--- src/rtl/serial_adder_ctrl_if.sv ---
// ============================================================================
// Module   : serial_adder_ctrl_if
// Brief    : Requester <-> serial adder handshake and result bus.
//            Overflow_Out exists only when SERIAL_ADDER_OVERFLOW_EN is defined.
// Revision : 1.0 - initial release
// ============================================================================
`default_nettype none

interface serial_adder_ctrl_if #(
  parameter int DATA_WIDTH = 8
);
  logic                  Start_In;
  logic [DATA_WIDTH-1:0] Data_A_In;
  logic [DATA_WIDTH-1:0] Data_B_In;
  logic                  Carry_In;
  logic                  Ready_Out;
  logic                  Busy_Out;
  logic [DATA_WIDTH-1:0] Sum_Out;
  logic                  Carry_Out;
  logic                  Done_Out;
`ifdef SERIAL_ADDER_OVERFLOW_EN
  logic                  Overflow_Out;

  modport master (
    output Start_In, Data_A_In, Data_B_In, Carry_In,
    input  Ready_Out, Busy_Out, Sum_Out, Carry_Out, Done_Out, Overflow_Out
  );
  modport slave (
    input  Start_In, Data_A_In, Data_B_In, Carry_In,
    output Ready_Out, Busy_Out, Sum_Out, Carry_Out, Done_Out, Overflow_Out
  );
`else
  modport master (
    output Start_In, Data_A_In, Data_B_In, Carry_In,
    input  Ready_Out, Busy_Out, Sum_Out, Carry_Out, Done_Out
  );
  modport slave (
    input  Start_In, Data_A_In, Data_B_In, Carry_In,
    output Ready_Out, Busy_Out, Sum_Out, Carry_Out, Done_Out
  );
`endif
endinterface

`default_nettype wire

--- src/rtl/serial_adder_ctrl.sv ---
// ============================================================================
// Module   : serial_adder_ctrl
// Brief    : Bit-serial adder controller, one shared full adder, LSB first.
//            Optional macro SERIAL_ADDER_OVERFLOW_EN adds Overflow_Out.
// Revision : 1.0 - initial release
// ============================================================================
`default_nettype none

module full_adder (
  input  logic a,
  input  logic b,
  input  logic cin,
  output logic sum,
  output logic cout
);
  assign sum  = a ^ b ^ cin;
  assign cout = (a & b) | (cin & (a ^ b));
endmodule

module serial_adder_ctrl #(
  parameter int DATA_WIDTH = 8
) (
  input logic                Clk,
  input logic                Reset_n,
  serial_adder_ctrl_if.slave bus
);
  localparam int CNT_W = (DATA_WIDTH > 1) ? $clog2(DATA_WIDTH) : 1;
  localparam logic [CNT_W-1:0] LAST_BIT = CNT_W'(DATA_WIDTH - 1);

  typedef enum logic [1:0] {
    IDLE = 2'd0,
    ADD  = 2'd1,
    DONE = 2'd2
  } state_t;

  state_t                state;
  state_t                state_next;
  logic [DATA_WIDTH-1:0] a_sh;
  logic [DATA_WIDTH-1:0] b_sh;
  logic [DATA_WIDTH-1:0] res_sh;
  logic [DATA_WIDTH-1:0] res_next;
  logic                  carry_q;
  logic [CNT_W-1:0]      cnt;
  logic                  fa_sum;
  logic                  fa_cout;
  logic                  load_op;
  logic                  step;
  logic                  finish;
  logic                  ready;
  logic                  busy;

  full_adder u_full_adder (
    .a    (a_sh[0]),
    .b    (b_sh[0]),
    .cin  (carry_q),
    .sum  (fa_sum),
    .cout (fa_cout)
  );

  // The new sum bit enters at the MSB so that after DATA_WIDTH steps bit 0 sits at the LSB.
  generate
    if (DATA_WIDTH > 1) begin : g_wide
      assign res_next = {fa_sum, res_sh[DATA_WIDTH-1:1]};
    end else begin : g_narrow
      assign res_next = fa_sum;
    end
  endgenerate

  always_ff @(posedge Clk) begin
    if (!Reset_n) begin
      state <= IDLE;
    end else begin
      state <= state_next;
    end
  end

  always_comb begin
    state_next = state;
    load_op    = 1'b0;
    step       = 1'b0;
    finish     = 1'b0;
    ready      = 1'b0;
    busy       = 1'b0;
    case (state)
      IDLE: begin
        ready = 1'b1;
        if (bus.Start_In) begin
          load_op    = 1'b1;
          state_next = ADD;
        end
      end
      ADD: begin
        busy = 1'b1;
        step = 1'b1;
        if (cnt == LAST_BIT) begin
          finish     = 1'b1;
          state_next = DONE;
        end
      end
      DONE: begin
        busy       = 1'b1;
        state_next = IDLE;
      end
      default: begin
        state_next = IDLE;
      end
    endcase
  end

  assign bus.Ready_Out = ready;
  assign bus.Busy_Out  = busy;

  always_ff @(posedge Clk) begin
    if (!Reset_n) begin
      a_sh          <= '0;
      b_sh          <= '0;
      res_sh        <= '0;
      carry_q       <= 1'b0;
      cnt           <= '0;
      bus.Sum_Out   <= '0;
      bus.Carry_Out <= 1'b0;
      bus.Done_Out  <= 1'b0;
    end else begin
      bus.Done_Out <= finish;
      if (load_op) begin
        a_sh    <= bus.Data_A_In;
        b_sh    <= bus.Data_B_In;
        carry_q <= bus.Carry_In;
        cnt     <= '0;
      end else if (step) begin
        a_sh    <= a_sh >> 1;
        b_sh    <= b_sh >> 1;
        res_sh  <= res_next;
        carry_q <= fa_cout;
        cnt     <= cnt + 1'b1;
        if (finish) begin
          bus.Sum_Out   <= res_next;
          bus.Carry_Out <= fa_cout;
        end
      end
    end
  end

`ifdef SERIAL_ADDER_OVERFLOW_EN
  // On the final step carry_q still holds the carry into the MSB stage.
  always_ff @(posedge Clk) begin
    if (!Reset_n) begin
      bus.Overflow_Out <= 1'b0;
    end else if (finish) begin
      bus.Overflow_Out <= carry_q ^ fa_cout;
    end
  end
`endif

endmodule

`default_nettype wire
--- src/flat_wrapper.sv ---
// flat-port wrapper written by rule: the top's interface ports become plain ports
module serial_adder_ctrl_flat 
#(
  parameter int DATA_WIDTH = 8
)
  (Clk, Reset_n, bus_Start_In, bus_Data_A_In, bus_Data_B_In, bus_Carry_In, bus_Ready_Out, bus_Busy_Out, bus_Sum_Out, bus_Carry_Out, bus_Done_Out);
  serial_adder_ctrl_if #(.DATA_WIDTH(DATA_WIDTH)) bus_i ();
  input logic Clk;
  input logic Reset_n;
  input wire logic [$bits(bus_i.Start_In)-1:0] bus_Start_In;
  input wire logic [$bits(bus_i.Data_A_In)-1:0] bus_Data_A_In;
  input wire logic [$bits(bus_i.Data_B_In)-1:0] bus_Data_B_In;
  input wire logic [$bits(bus_i.Carry_In)-1:0] bus_Carry_In;
  output wire logic [$bits(bus_i.Ready_Out)-1:0] bus_Ready_Out;
  output wire logic [$bits(bus_i.Busy_Out)-1:0] bus_Busy_Out;
  output wire logic [$bits(bus_i.Sum_Out)-1:0] bus_Sum_Out;
  output wire logic [$bits(bus_i.Carry_Out)-1:0] bus_Carry_Out;
  output wire logic [$bits(bus_i.Done_Out)-1:0] bus_Done_Out;
  assign bus_i.Start_In = bus_Start_In;
  assign bus_i.Data_A_In = bus_Data_A_In;
  assign bus_i.Data_B_In = bus_Data_B_In;
  assign bus_i.Carry_In = bus_Carry_In;
  assign bus_Ready_Out = bus_i.Ready_Out;
  assign bus_Busy_Out = bus_i.Busy_Out;
  assign bus_Sum_Out = bus_i.Sum_Out;
  assign bus_Carry_Out = bus_i.Carry_Out;
  assign bus_Done_Out = bus_i.Done_Out;
  serial_adder_ctrl #(.DATA_WIDTH(DATA_WIDTH)) u_core (.Clk(Clk), .Reset_n(Reset_n), .bus(bus_i));
endmodule
--- config.mk ---
export PLATFORM = asap7
export DESIGN_NAME = serial_adder_ctrl_flat
export DESIGN_NICKNAME = d
export VERILOG_FILES = /design/src/rtl/serial_adder_ctrl_if.sv /design/src/rtl/serial_adder_ctrl.sv /design/src/flat_wrapper.sv
export SDC_FILE = /design/constraint.sdc
export NUM_CORES = 1
export LEC_CHECK = 0
export BUFFER_PORTS_ARGS = -buffer_cell BUFx2_ASAP7_75t_R
export CORE_MARGIN = 3
export CORE_UTILIZATION = 55
export CORNER = BC
export CTS_BUF_LIST = BUFx4_ASAP7_75t_R
export DETAILED_ROUTE_END_ITERATION = 6
export MAX_ROUTING_LAYER = M5
export PLACE_DENSITY = 0.79
export SLEW_MARGIN = 20
export SYNTH_ARGS = -nofsm -noshare
export SYNTH_HDL_FRONTEND = slang
export SYNTH_HIERARCHICAL = 1
export SYNTH_MINIMUM_KEEP_SIZE = 0
export SYNTH_SLANG_ARGS = --single-unit
--- constraint.sdc ---
# times in ps, capacitances in fF
create_clock -name Clk -period 220 [get_ports Clk]
set_clock_uncertainty 15 [all_clocks]
set_input_delay 22 -clock Clk [delete_from_list [all_inputs] [get_ports Clk]]
set_output_delay 22 -clock Clk [all_outputs]
set_load 5 [all_outputs]
--- asap7_excerpts/config.mk ---
# Some lines of asap7/config.mk
# The design's config.mk overrides what is set with ?=.
export DONT_USE_CELLS          = *x1p*_ASAP7* *xp*_ASAP7*
export DONT_USE_CELLS          += SDF* ICG*
export IO_PLACER_H             ?= M4
export IO_PLACER_V             ?= M5
export PLACE_DENSITY ?= 0.60
export MIN_ROUTING_LAYER       ?= M2
export MIN_CLK_ROUTING_LAYER   ?= M4
export MAX_ROUTING_LAYER       ?= M7
--- asap7_excerpts/tech.lef ---
# Some lines of asap7/lef/asap7_tech_1x_201209.lef
LAYER M1
  TYPE ROUTING ;
  DIRECTION VERTICAL ;
  PITCH 0.036 ;
  WIDTH 0.018 ;
END M1
LAYER M2
  TYPE ROUTING ;
  DIRECTION HORIZONTAL ;
  WIDTH 0.018 ;
  PITCH 0.045 0.036 ;
END M2
LAYER M3
  TYPE ROUTING ;
  DIRECTION VERTICAL ;
  PITCH 0.036 ;
  WIDTH 0.018 ;
END M3
LAYER M4
  TYPE ROUTING ;
  DIRECTION HORIZONTAL ;
  PITCH 0.048 ;
  WIDTH 0.024 ;
END M4
LAYER M5
  TYPE ROUTING ;
  DIRECTION VERTICAL ;
  PITCH 0.048 ;
  WIDTH 0.024 ;
END M5
LAYER M6
  TYPE ROUTING ;
  DIRECTION HORIZONTAL ;
  PITCH 0.064 ;
  WIDTH 0.032 ;
END M6
LAYER M7
  TYPE ROUTING ;
  DIRECTION VERTICAL ;
  PITCH 0.064 ;
  WIDTH 0.032 ;
  TYPE ROUTING ;
  DIRECTION VERTICAL ;
END M7
# Some lines of asap7/lef/asap7sc7p5t_28_R_1x_220121a.lef
SITE asap7sc7p5t
  CLASS CORE ;
  SIZE 0.054 BY 0.270 ;
END asap7sc7p5t
--- asap7_excerpts/setRC.tcl ---
# Some lines of asap7/setRC.tcl
# kohm/um and fF/um, for estimates until the routed wires are extracted.
set_layer_rc -layer M2 -resistance 4.62311E-02 -capacitance 1.84542E-01
set_layer_rc -layer M3 -resistance 3.63251E-02 -capacitance 1.53955E-01
set_layer_rc -layer M4 -resistance 2.03083E-02 -capacitance 1.89434E-01
set_layer_rc -layer M5 -resistance 1.93005E-02 -capacitance 1.71593E-01
set_layer_rc -layer M6 -resistance 1.18619E-02 -capacitance 1.76146E-01
set_layer_rc -layer M7 -resistance 1.25311E-02 -capacitance 1.47030E-01
set_wire_rc -signal -resistance 3.23151E-02 -capacitance 1.73323E-01
set_wire_rc -clock -resistance 5.13971E-02 -capacitance 1.44549E-01
--- asap7_excerpts/cells.lib ---
/* Parts of the Liberty data used for synthesis and timing (excerpt, values as in the source). It
   holds, for a selection of cell families, the type with the most total area after synthesis of run
   1. It also covers part of the worst setup path after layout of run 1. Delay tables are given for
   some arcs of that path, cut to the rows and columns near its slews and loads. All files have the
   units and conditions of the first. Everything else is left out. */
/* asap7/lib/NLDM/asap7sc7p5t_INVBUF_RVT_FF_nldm_220122.lib.gz */
library (asap7sc7p5t_INVBUF_RVT_FF_nldm_211120) {
  delay_model : table_lookup;
  capacitive_load_unit (1,ff);
  leakage_power_unit : "1pW";
  time_unit : "1ps";
  voltage_unit : "1V";
  nom_temperature : 0;
  nom_voltage : 0.77;
  operating_conditions (PVT_0P77V_0C) {
    process : 1;
    temperature : 0;
    voltage : 0.77;
  }
  lu_table_template (delay_template_7x7_x1) {
    variable_1 : input_net_transition;
    variable_2 : total_output_net_capacitance;
  }
  cell (BUFx2_ASAP7_75t_R) {
    area : 0.0729;
    pin (Y) {
      direction : output;
      function : "A";
      max_capacitance : 92.16;
      timing () {
        related_pin : "A";
        timing_sense : positive_unate;
        timing_type : combinational;
        cell_rise (delay_template_7x7_x1) {
          index_1 ("5, 10");
          index_2 ("2.88, 5.76, 11.52");
          values ( \
            "15.1458, 19.2469, 27.0069", \
            "16.6819, 20.7855, 28.5441" \
          );
        }
      }
    }
    pin (A) {
      direction : input;
      capacitance : 0.577042;
      rise_capacitance : 0.577042;
      fall_capacitance : 0.576706;
    }
  }
}
/* asap7/lib/NLDM/asap7sc7p5t_OA_RVT_FF_nldm_211120.lib.gz */
library (asap7sc7p5t_OA_RVT_FF_nldm_211120) {
  cell (OA211x2_ASAP7_75t_R) {
    area : 0.11664;
    leakage_power () {
      value : 109.87;
    }
    pin (Y) {
      direction : output;
      function : "(A1 * B * C) + (A2 * B * C)";
      max_capacitance : 92.16;
    }
    pin (A1) {
      direction : input;
      capacitance : 0.541166;
      rise_capacitance : 0.536639;
      fall_capacitance : 0.541166;
    }
    pin (A2) {
      direction : input;
      capacitance : 0.570419;
      rise_capacitance : 0.570067;
      fall_capacitance : 0.570419;
    }
    pin (B) {
      direction : input;
      capacitance : 0.437017;
      rise_capacitance : 0.437017;
      fall_capacitance : 0.430291;
    }
    pin (C) {
      direction : input;
      capacitance : 0.447261;
      rise_capacitance : 0.447261;
      fall_capacitance : 0.439142;
    }
  }
}
/* asap7/lib/NLDM/asap7sc7p5t_SIMPLE_RVT_FF_nldm_211120.lib.gz */
library (asap7sc7p5t_SIMPLE_RVT_FF_nldm_250407) {
  lu_table_template (delay_template_7x7) {
    variable_1 : input_net_transition;
    variable_2 : total_output_net_capacitance;
  }
  cell (NAND2x1_ASAP7_75t_R) {
    area : 0.08748;
    cell_leakage_power : 73.0228;
    leakage_power () {
      value : 73.0228;
    }
    pin (Y) {
      direction : output;
      function : "(!A) + (!B)";
      max_capacitance : 46.08;
    }
    pin (A) {
      direction : input;
      capacitance : 1.07898;
      rise_capacitance : 1.07898;
      fall_capacitance : 1.04531;
    }
    pin (B) {
      direction : input;
      capacitance : 1.08055;
      rise_capacitance : 1.07894;
      fall_capacitance : 1.08055;
    }
  }
  cell (XOR2x2_ASAP7_75t_R) {
    area : 0.16038;
    pin (Y) {
      direction : output;
      function : "(A * !B) + (!A * B)";
      max_capacitance : 92.16;
      timing () {
        related_pin : "A";
        timing_sense : non_unate;
        timing_type : combinational;
        cell_rise (delay_template_7x7) {
          index_1 ("40, 80");
          index_2 ("1.44, 2.88, 5.76");
          values ( \
            "31.3886, 34.001, 38.463", \
            "37.0121, 39.6316, 44.0942" \
          );
        }
      }
    }
    pin (A) {
      direction : input;
      capacitance : 0.995826;
      rise_capacitance : 0.918719;
      fall_capacitance : 0.995826;
    }
    pin (B) {
      direction : input;
      capacitance : 1.08174;
      rise_capacitance : 1.08174;
      fall_capacitance : 1.0752;
    }
  }
}
/* asap7/lib/NLDM/asap7sc7p5t_SEQ_RVT_FF_nldm_220123.lib */
library (asap7sc7p5t_SEQ_RVT_FF_nldm_220123) {
  lu_table_template (delay_template_7x7) {
    variable_1 : input_net_transition;
    variable_2 : total_output_net_capacitance;
  }
  cell (DFFHQNx1_ASAP7_75t_R) {
    area : 0.2916;
    leakage_power () {
      value : 150.698;
    }
    pin (QN) {
      direction : output;
      function : "IQN";
      max_capacitance : 46.08;
      timing () {
        related_pin : "CLK";
        timing_sense : non_unate;
        timing_type : rising_edge;
        cell_rise (delay_template_7x7) {
          index_1 ("10, 20, 40");
          index_2 ("2.88, 5.76, 11.52");
          values ( \
            "44.0722, 53.2093, 69.1807", \
            "46.6707, 55.7888, 71.7458", \
            "50.3807, 59.4977, 75.4545" \
          );
        }
      }
    }
    pin (CLK) {
      direction : input;
      capacitance : 0.52201;
      rise_capacitance : 0.517449;
      fall_capacitance : 0.52201;
    }
    pin (D) {
      direction : input;
      capacitance : 0.62135;
      rise_capacitance : 0.62135;
      fall_capacitance : 0.619256;
    }
    ff (IQN,IQNN) {
      clocked_on : "CLK";
      next_state : "!D";
    }
  }
}
* Use of the excerpt's cells after synthesis of run 1
** Cells by type
- DFFHQNx1 :: count 39, area 11.372 um^2
- NAND2x1 :: count 39, area 3.412 um^2
- OA211x2 :: count 16, area 1.866 um^2
- BUFx2 :: count 4, area 0.292 um^2
- XOR2x2 :: count 1, area 0.160 um^2
- other types (25) :: count 91, area 8.544 um^2
- all cells :: count 190, area 25.646 um^2

* Cell delays on the worst setup path of the routed design of run 1
Extracted parasitics: loads include the wires, and delays are computed at the effective capacitance, not at the whole load.
** Launch
- Kind :: register to output
- Launch clock arrival :: 41.0 ps
** Arc by arc
- DFFHQNx1 :: timing arc CLK->QN, edge in and out rise->rise, input wire delay 0.0 ps, input transition 16.8 ps, fanout 9, output load 9.67 fF, arc delay 65.0 ps, arrival at the output 106.0 ps
- XOR2x2 :: timing arc A->Y, edge in and out rise->rise, input wire delay 1.5 ps, input transition 67.5 ps, fanout 1, output load 1.04 fF, arc delay 34.5 ps, arrival at the output 142.0 ps
- BUFx2 :: timing arc A->Y, edge in and out rise->rise, input wire delay 0.1 ps, input transition 8.7 ps, fanout 1, output load 5.22 fF, arc delay 19.3 ps, arrival at the output 161.4 ps
** At the end point
- Arrival time :: 162.0 ps
- Data required time :: 183.0 ps
- Setup slack :: 21.0 ps

==> reports/metrics.yaml, run 1 <==
outcome: "completed"
netlist_instances: 190
m4WireLength_um: 55
hold_ws_ps: 0.504
yosys.area.top_type_share_pct: 44.3
numClockSinks: 39
gr-total-overflow: 0
wl_m3_um: 232
start_kind: "flop"
cts_buffers: 5
clk_latency_ps: 41
fmax_mhz: 5020
critPathMaxFanout: 9
grt_max_degree: 26
netlist-cell-type-count: 30
drt-initial-drc-count: 98
postCtsSetupRepairBufs: 0
synth_area_leaders: "DFFHQNx1 (44%), NAND2x1 (13%), OA211x2 (7.3%)"
rows: 24
p_leak_nw: 19.7
r2r-end: "u_core/a_sh[7]"
cts_resized: 0
cp-endpoint: "bus_Busy_Out"
ys_seq_area_share_pct: 44.3
whs_path_depth: 3
hold_viol: 0
power_mw: 0.555
rsz0062_at_grt: "false"
wl_m2_um: 175
synthFlopType: "DFFHQNx1"
core_area_um2: 44.1
postSynthAreaPerCell_um2: 0.135
rrSetupSlack_ps: 27
diodes: 0
syn_area_um2: 25.6
crit_type: "reg2out"
clk_pin_slew_ps: 17
holdCritPathClass: "in2reg"
cts_max_path_buffers: 2
htreeDepth: 2
initial_utilization_pct: 58.2
slew_viol_final: 0
fin_crit_ps: 199
max-vdd-ir-drop_uv: 4200
critPathRequiredTime_ps: 183
io_pins: 32
finalNonFillerCells: 290
nets: 262
layout-drive-gt1-share_pct: 47.5
gp_congestion: 0.584
grt_use_total_pct: 4.73
tritoncts: "built"
drv_cap: 0
ys_async_sr_fraction_pct: 0
synth-seq-cells: 39
worstPathArrival_ps: 162
ys_warn_count: 34
worst_pin_slew_ps: 84.5
ff2ff_path_depth: 5
postCtsHoldBufs: 23
vias: 1775
r2r-start: "u_core/state[0]"
dp_hpwl_um: 345
grt_pass1_wl_um: 791
dr.pass1.iters: 3
relSlewSlack_pct: 73.6
dieHeight_um: 12.8
cts-root-buf: "BUFx4"
yosysTopAreaCell: "DFFHQNx1"
area_growth_pct: 19.8
port_buffers: 31
wirelength_um: 482
power.density_cell_area_nw_per_um2: 18100
period_share_pct: 90.5
finalSetupViolCount: 0
ant_nets: 0
tns_ps: 0
grt_pass1_vias: 1690
dp_cells: 259
final_core_util_pct: 69.7
via_per_inst: 6.12
fp.dieW_um: 12.8
wl_per_cell_um: 1.66
drc_errors: 0
die_area_um2: 165
crit_start: "u_core/state[1]"
synth_fp_nets: 211
endpoint_kind: "output port"
[worst min path at each step]
stage / start / endpoint / slack [ps]
finish: Reset_n / u_core/b_sh[6] / 0.5
global route: bus_Start_In / u_core/a_sh[0] / 0.2
CTS: Reset_n / u_core/b_sh[6] / 0.2
detailed placement: bus_Data_A_In[7] / u_core/a_sh[7] / 26
global placement: bus_Data_A_In[7] / u_core/a_sh[7] / 25
floorplan: bus_Data_B_In[7] / u_core/b_sh[7] / 12
[flip-flops by register name (all words and copies together), names as in the netlist]
| signal | cells |
|---|---|
| u_core/res_sh | 7 |
| u_core/b_sh | 8 |
| u_core/cnt | 3 |
| u_core/a_sh | 8 |
| u_core/carry_q | 1 |
| u_core/bus.Sum_Out | 8 |
| u_core/state | 2 |
| u_core/bus.Carry_Out | 1 |
| u_core/bus.Done_Out | 1 |
[cell usage in the layout (no fill, tap or decap), types with 2 or more instances in the layout]
cell / count
AO21x1: 3
OR3x1: 3
OA211x2: 16
OR2x2: 2
AND3x1: 2
NOR2x1: 3
AO32x1: 15
AND2x2: 17
DFFHQNx1: 39
AOI21x1: 2
BUFx4: 6
INVx1: 19
INVx2: 3
NAND2x1: 39
BUFx2: 54
INVx3: 3
OA21x2: 4
[layer usage]
metal / track usage [%] / share of wire, % / vias to the layer above
M7: - / 0 / -
M6: - / 0 / 0
M5: 1.13 / 3.7 / 0
M4: 2.44 / 11 / 24
M3: 6.86 / 48 / 89
M2: 7.33 / 36 / 931
M1: - / - / 731
[synthesized netlist by cell type (2+ instances only)]
| cell type | instances |
|---|---|
| OR2x2 | 2 |
| BUFx2 | 4 |
| AO21x1 | 3 |
| NOR2x1 | 3 |
| AND2x2 | 17 |
| NAND2x1 | 39 |
| OR3x1 | 3 |
| BUFx6f | 2 |
| OA21x2 | 4 |
| AND3x1 | 2 |
| INVx3 | 3 |
| AO32x1 | 15 |
| OA211x2 | 16 |
| BUFx4f | 2 |
| INVx1 | 19 |
| DFFHQNx1 | 39 |
| BUFx3 | 3 |
| AOI21x1 | 2 |
[logic make-up after synthesis]
| family | synth area share [%] |
|---|---|
| AO/OA/AOI/OAI | 18.1 |
| XOR/XNOR | 1.25 |
| adder cells (fa/ha/maj) | 0.796 |
| buffers and inverters | 8.53 |
| flip-flops | 44.3 |
| AND/OR/NAND/NOR | 27.0 |
[power by group]
| part | switching (mW) | internal [mW] | leakage, nW |
|---|---|---|---|
| clock | 0.0880 | 0.0682 | 0.522 |
| sequential | 0.0149 | 0.289 | 6.35 |
| combinational | 0.0463 | 0.0495 | 12.9 |
| total | 0.149 | 0.406 | 19.7 |
[worst max-delay path: stages (launching register included)]
cell	delay [ps]
DFFHQNx1	65
XOR2x2	35
BUFx2	19
[stage by stage]
| stage | setup slack, ps | instance area (um2) |
|---|---|---|
| final | 21.0 | 30.7 |
| after global routing | 15.6 | 30.7 |
| after CTS | 19.7 | 30.7 |
| after detailed placement | 34.0 | 28.3 |
| after global placement | 36.9 | 28.3 |
| after floorplan | 50.4 | 25.6 |
[layout make-up]
class,instances,area [um2]
tap,48,1.40
clock buffer,6,0.612
sequential,39,11.4
multi-input combinational,117,12.1
inverter,23,1.11
timing repair buffer,55,4.02
clock inverter,2,0.117
fill,224,13.4
Note: power is estimated with default switching activity, not from simulation.
==> run 2, diff against run 1 <==
--- a/config.mk
+++ b/config.mk
@@ -5,6 +5,7 @@
 export SDC_FILE = /design/constraint.sdc
 export NUM_CORES = 1
 export LEC_CHECK = 0
+export ABC_AREA = 1
 export BUFFER_PORTS_ARGS = -buffer_cell BUFx2_ASAP7_75t_R
 export CORE_MARGIN = 3
 export CORE_UTILIZATION = 55
@@ -12,10 +13,8 @@
 export CTS_BUF_LIST = BUFx4_ASAP7_75t_R
 export DETAILED_ROUTE_END_ITERATION = 6
 export MAX_ROUTING_LAYER = M5
-export PLACE_DENSITY = 0.79
+export PLACE_DENSITY = 0.78
 export SLEW_MARGIN = 20
 export SYNTH_ARGS = -nofsm -noshare
 export SYNTH_HDL_FRONTEND = slang
-export SYNTH_HIERARCHICAL = 1
-export SYNTH_MINIMUM_KEEP_SIZE = 0
 export SYNTH_SLANG_ARGS = --single-unit
==> run 2 against run 1 <==
Compared with the run above: flip-flop and latch count stayed put; non-clock buffer count is 7 higher; maximum frequency is 4.8% lower; routed wire length is 6.2% higher; area after synthesis is 22% higher; global-route usage is 0.11 points lower; clock-buffer cell count is 1 lower; register-to-register slack hardly changed; worst setup slack worse by 10 ps; first-iteration DRC count is 54% lower; highest routed layer unchanged.
==> reports/metrics.yaml, run 2 <==
outcome: "completed"  # unchanged
numClockSinks: 39  # unchanged
synth_fp_nets: 275  # was 211
drv_cap: 0  # unchanged
slew_viol_final: 0  # unchanged
core_area_um2: 54.7  # was 44.1 um2
critPathMaxStageDelay_ps: 55  # was 65 ps
ys_async_sr_fraction_pct: 0  # unchanged
nets: 331  # was 262
netlist-cell-type-count: 26  # was 30
rows: 27  # was 24
dieHeight_um: 13.6  # was 12.8 um
tritoncts: "built"  # unchanged
holdCritPathClass: "in2reg"  # unchanged
cpMaxStageDelayCell: "DFFHQNx1"  # unchanged
syn_area_um2: 31.4  # was 25.6 um2
ys_seq_area_share_pct: 36.2  # was 44.3%
via_per_inst: 5.50  # was 6.12
layout-drive-gt1-share_pct: 31.5  # was 47.5%
grt_max_degree: 19  # was 26
final_cell_mix: "NAND2x1 (59), BUFx2 (55), INVx1 (51)"  # was BUFx2 (54), NAND2x1 (39), DFFHQNx1 (39)
fin_crit_ps: 209  # was 199 ps
yosys.area.top_type_share_pct: 36.2  # was 44.3%
endpoint_kind: "output port"  # unchanged
dp_hpwl_um: 377  # was 345 um
grt_pass1_vias: 1822  # was 1690
n_fill_cell: 293  # was 224
yosysTopAreaCell: "DFFHQNx1"  # unchanged
critPathRequiredTime_ps: 183  # about the same
die_area_um2: 184  # was 165 um2
io_pins: 32  # unchanged
cts-root-buf: "BUFx4"  # unchanged
synth_compound_gate_area_share_pct: 16.9  # was 18.1%
htreeDepth: 2  # unchanged
relSlewSlack_pct: 75.8  # was 73.6%
critPathMaxFanout: 15  # was 9
vias: 2006  # was 1775
fp.dieW_um: 13.6  # was 12.8 um
cts_buffers: 5  # unchanged
port_buffers: 31  # unchanged
area_growth_pct: 17.0  # was 19.8%
grt_pass1_wl_um: 840  # was 791 um
drt-initial-drc-count: 45  # was 98
worstPathArrival_ps: 172  # was 162 ps
drc_errors: 0  # unchanged
wirelength_um: 512  # was 482 um
power_mw: 0.563  # was 0.555 mW
tns_ps: 0  # unchanged
period_share_pct: 95.1  # was 90.5%
diodes: 0  # unchanged
synth_common_cells: "NAND2x1 (59), INVx1 (51), DFFHQNx1 (39)"  # was DFFHQNx1 (39), NAND2x1 (39), INVx1 (19)
finalNonFillerCells: 365  # was 290
start_kind: "flop"  # unchanged
hold_ws_ps: 0.961  # was 0.504 ps
rsz0062_at_grt: "false"  # unchanged
postSynthAreaPerCell_um2: 0.124  # was 0.135 um2
synth_area_leaders: "DFFHQNx1 (36%), NAND2x1 (16%), NAND3x1 (7.7%)"  # was DFFHQNx1 (44%), NAND2x1 (13%), OA211x2 (7.3%)
reg_top3: "u_core.a_sh: 8 flops, u_core.b_sh: 8 flops, u_core.bus.Sum_Out: 8 flops"  # was u_core/a_sh: 8 flops, u_core/b_sh: 8 flops, u_core/bus.Sum_Out: 8 flops
ant_nets: 0  # unchanged
path_cells: "BUFx6f, XOR2x2, BUFx2"  # was XOR2x2, BUFx2
synth_comb_area_leader: "simple AND/OR/NAND/NOR gates"  # unchanged
clk_latency_ps: 42  # was 41 ps
worst_pin_slew_ps: 77.3  # was 84.5 ps
synth_xor_area_share_pct: 0.511  # was 1.25%
yosys.area_share.simple_pct: 32.9  # was 27.0%
crit_type: "reg2out"  # unchanged
clk_pin_slew_ps: 20  # was 17 ps
placed_cell_area_um2: 34.2  # was 28.3 um2
netlist_instances: 254  # was 190
cts_max_path_buffers: 2  # unchanged
dr.pass1.iters: 4  # was 3
initial_utilization_pct: 57.3  # was 58.2%
synthAdderAreaFrac_pct: 0.651  # was 0.796%
final_common_cell: "NAND2x1"  # was BUFx2
synthMostInstantiatedCell: "NAND2x1"
wl_per_cell_um: 1.40  # was 1.66 um
final_area_um2: 36.7  # was 30.7 um2
ys_warn_count: 1  # was 34
hold_viol: 0  # unchanged
max-vdd-ir-drop_uv: 4530  # was 4200 uV
synthFlopType: "DFFHQNx1"  # unchanged
synth-seq-cells: 39  # unchanged
gr-total-overflow: 0  # unchanged
power.density_cell_area_nw_per_um2: 15300  # was 18100 nW/um2
dp_cells: 333  # was 259
grt_use_total_pct: 4.61  # was 4.73%
gp_congestion: 0.539  # was 0.584
fmax_mhz: 4780  # was 5020 MHz
finalSetupViolCount: 0  # unchanged
p_leak_nw: 22.1  # was 19.7 nW
==> run 2: cell families after synthesis <==
logic type,Yosys count
simple gates,101
buf+inv,66
xor+xnor,1
compound gates,46
fa+ha+maj,1
flops,39
==> run 2: worst paths after layout <==
check | start | to | slack, ps | cells past startpoint
worst max-delay path | u_core.state[1] | bus_Busy_Out | 11 | 3
worst min-delay path | bus_Data_A_In[0] | u_core.a_sh[0] | 1 | 5
worst min register to register | u_core.cnt[2] | u_core.cnt[2] | 23 | 1
worst max register to register | u_core.state[0] | u_core.bus.Sum_Out[1] | 28 | 4
==> run 2: worst max-delay path: cells and delay by family, from the launching register on <==
| family | cells | cell delay, ps |
|---|---|---|
| flops | 1 | 55 |
| xor+xnor | 1 | 28 |
| buf+inv | 2 | 46 |
==> run 2: what timing repair did <==
item	4_1_cts	5_1_grt
resized for setup	0	0
hold buffers	24	0
setup buffers	0	0
endpoints found under the hold margin	24	0
setup endpoints to repair	0	0
==> run 2: final cells by class <==
class | count | area [um2] | area share (%)
Multi-Input combinational cell | 149 | 16.0 | 43.5
Sequential cell | 39 | 11.4 | 31.0
Timing Repair Buffer | 62 | 4.68 | 12.7
Inverter | 53 | 2.36 | 6.43
Tap cell | 54 | 1.57 | 4.29
Clock buffer | 5 | 0.510 | 1.39
Clock inverter | 3 | 0.233 | 0.635
==> run 2: metal layers <==
metal  vias to the layer above  routed length, um  GRT usage, %
M1                         876                  -             -
M2                        1032                209          7.89
M3                          71                212          5.92
M4                          27                 46          1.81
M5                           0                 43          1.84
M6                           0                  0             -
M7                           -                  0             -
==> run 2: stage by stage <==
step                      util, %  worst slack (ps)
after detailed placement     62.5              26.7
after global routing         67.1              2.86
after floorplan                 -              50.6
final                        67.1              10.9
after global placement       62.5              29.7
after CTS                    67.1              7.94
==> run 2: report_power, final <==
group,internal [mW],switching (mW)
Combinational,0.0467,0.0689
Clock,0.0623,0.0973
Sequential,0.282,0.00589
==> run 3, diff against run 2 <==
--- a/config.mk
+++ b/config.mk
@@ -8,12 +8,11 @@
 export ABC_AREA = 1
 export BUFFER_PORTS_ARGS = -buffer_cell BUFx2_ASAP7_75t_R
 export CORE_MARGIN = 3
-export CORE_UTILIZATION = 55
+export CORE_UTILIZATION = 40
 export CORNER = BC
 export CTS_BUF_LIST = BUFx4_ASAP7_75t_R
 export DETAILED_ROUTE_END_ITERATION = 6
 export MAX_ROUTING_LAYER = M5
-export PLACE_DENSITY = 0.78
 export SLEW_MARGIN = 20
 export SYNTH_ARGS = -nofsm -noshare
 export SYNTH_HDL_FRONTEND = slang
==> run 3 against run 2 <==
Compared with the run above: maximum frequency shrank 0.18%; sequential power about the same; clock-buffer cell count grew 1; core utilization shrank 17 points; first-iteration DRC count down 76%; highest routed layer unchanged.
==> reports/metrics.yaml, run 3 (synthesized netlist as in run 2, its figures left out) <==
outcome: "completed"  # unchanged
crit_type: "reg2out"  # unchanged
critPathRequiredTime_ps: 183  # about the same
layout-drive-gt1-share_pct: 31.8  # was 31.5%
clock_power_share_pct: 28.6  # was 28.3%
dp_cells: 342  # was 333
relSlewSlack_pct: 77.3  # was 75.8%
p_leak_nw: 22.4  # was 22.1 nW
cts-root-buf: "BUFx4"  # unchanged
gr-total-overflow: 0  # unchanged
finalNonFillerCells: 373  # was 365
r2r-start: "u_core.state[0]"  # unchanged
power_mw: 0.570  # was 0.563 mW
port_buffers: 31  # unchanged
grt_use_total_pct: 3.97  # was 4.61%
final_core_util_pct: 50.4  # was 67.1%
ant_nets: 0  # unchanged
slew_viol_final: 0  # unchanged
final_common_cell: "NAND2x1"  # unchanged
io_pins: 32  # unchanged
rsz0062_at_grt: "false"  # unchanged
holdCritPathClass: "in2reg"  # unchanged
grt_max_degree: 22  # was 19
htreeDepth: 2  # unchanged
crit_start: "u_core.state[1]"  # unchanged
whs_path_depth: 5  # unchanged
period_share_pct: 95.2  # was 95.1%
drc_errors: 0  # unchanged
rows: 31  # was 27
seqCellArea_um2: 11.4  # about the same
clk_pin_slew_ps: 18  # was 20 ps
path_cells: "BUFx6f, XOR2x2, BUFx2"  # unchanged
cpMaxStageDelayCell: "DFFHQNx2"  # was DFFHQNx1
dr.pass1.iters: 3  # was 4
diodes: 0  # unchanged
ff2ff_path_depth: 6  # was 4
nets: 331  # unchanged
power.internal_mw: 0.401  # was 0.391 mW
critPathMaxFanout: 14  # was 15
fin_crit_ps: 209  # about the same
p_sw_share_pct: 29.6  # was 30.5%
vias: 1954  # was 2006
core_area_um2: 73.7  # was 54.7 um2
dp_hpwl_um: 410  # was 377 um
cts_buffers: 5  # unchanged
p_sw_mw: 0.169  # was 0.172 mW
wirelength_um: 535  # was 512 um
via_per_inst: 5.24  # was 5.50
postCtsSetupRepairBufs: 0  # unchanged
path_buf_inv: 2  # unchanged
critPathTopFamily: "flip-flops"  # unchanged
rrSetupSlack_ps: 29  # was 28 ps
grt_pass1_wl_um: 889  # was 840 um
wl_per_cell_um: 1.43  # was 1.40 um
grt_pass1_vias: 1864  # was 1822
dieHeight_um: 14.9  # was 13.6 um
multi_input_area_um2: 16.0  # unchanged
die_area_um2: 221  # was 184 um2
cts_max_path_buffers: 2  # unchanged
final_cell_mix: "NAND2x1 (59), BUFx2 (54), INVx1 (51)"  # was NAND2x1 (59), BUFx2 (55), INVx1 (51)
fmax_mhz: 4770  # was 4780 MHz
drv_cap: 0  # unchanged
drt-initial-drc-count: 11  # was 45
n_fill_cell: 421  # was 293
worstPathArrival_ps: 173  # was 172 ps
max-vdd-ir-drop_uv: 4260  # was 4530 uV
tritoncts: "built"  # unchanged
critPathMaxStageDelay_ps: 56  # was 55 ps
finalSetupViolCount: 0  # unchanged
pwr-share-comb_pct: 20.8  # was 20.5%
numClockSinks: 39  # unchanged
area_growth_pct: 18.4  # was 17.0%
fp.dieW_um: 14.9  # was 13.6 um
power.density_cell_area_nw_per_um2: 15300  # about the same
cp.depth: 3  # unchanged
hp-start: "bus_Data_B_In[0]"  # was bus_Data_A_In[0]
wl_m2_um: 214  # was 209 um
hold_viol: 0  # unchanged
tns_ps: 0  # unchanged
gp_congestion: 0.538  # was 0.539
clk_latency_ps: 42  # about the same
top_layer_used: "M5"  # unchanged
reg_top3: "u_core.a_sh: 8 flops, u_core.b_sh: 8 flops, u_core.bus.Sum_Out: 8 flops"  # unchanged
seqPwrFrac_pct: 50.6  # was 51.1%
endpoint_kind: "output port"  # unchanged
m4WireLength_um: 37  # was 46 um
start_kind: "flop"  # unchanged
wl_m3_um: 243  # was 212 um
worst_pin_slew_ps: 72.5  # was 77.3 ps
initial_utilization_pct: 42.6  # was 57.3%
-- run 3: cell count changes in the layout (fill, tap and decap cells not counted), sizes merged --
cell	delta
BUF	+1
INV	-1
-- run 3: worst paths after layout --
check                        end
setup reg to reg  u_core.b_sh[2]
hold / removal    u_core.b_sh[0]
setup / recovery    bus_Busy_Out
hold reg to reg    u_core.cnt[2]
-- run 3: through the flow --
| stage | setup WS (ps) | area (um2) | hold WS, ps |
|---|---|---|---|
| final | 10.5 | 37.2 | 1.78 |
| after global routing | 4.63 | 37.2 | 1.96 |
| after CTS | 3.09 | 37.1 | 0.649 |
| after detailed placement | 32.2 | 34.7 | 22.7 |
| after global placement | 34.4 | 34.7 | 22.5 |
| after floorplan | 50.6 | 31.4 | 9.34 |
-- run 3: final cells by class --
| class | instances | share of cell area (%) |
|---|---|---|
| clock buffer | 6 | 1.65 |
| clock inverter | 2 | 0.392 |
| inverter | 53 | 6.36 |
| multi-input combinational | 149 | 43.0 |
| sequential | 39 | 30.6 |
| tap | 62 | 4.86 |
| timing repair buffer | 62 | 13.1 |
-- run 3: layer usage --
metal	vias to the layer above	GRT usage, %
M6	0	-
M4	28	1.43
M5	0	1.54
M7	-	-
M1	876	-
M3	58	5.46
M2	992	6.53
-- run 3: tightest hold or removal path, cell delays in order --
cell	delay [ps]
BUFx2	11
BUFx2	12
BUFx2	13
AOI22x1	7
AOI21x1	6
-- run 3: what timing repair did --
action                                 in CTS  in global routing
setup endpoints to repair                   1                  1
hold buffers                               23                  0
resized for setup                           2                  1
endpoints found under the hold margin      23                  0
gates cloned                                0                  0
pin swaps                                   0                  0
-- run 3: power by group through the flow --
stage	sequential, mW	combinational (mW)	clock [mW]
finish	0.289	0.118	0.163
global route	0.289	0.125	0.174
CTS	0.289	0.119	0.168
detailed placement	0.298	0.110	0
global placement	0.298	0.110	0
floorplan	0.296	0.0970	0
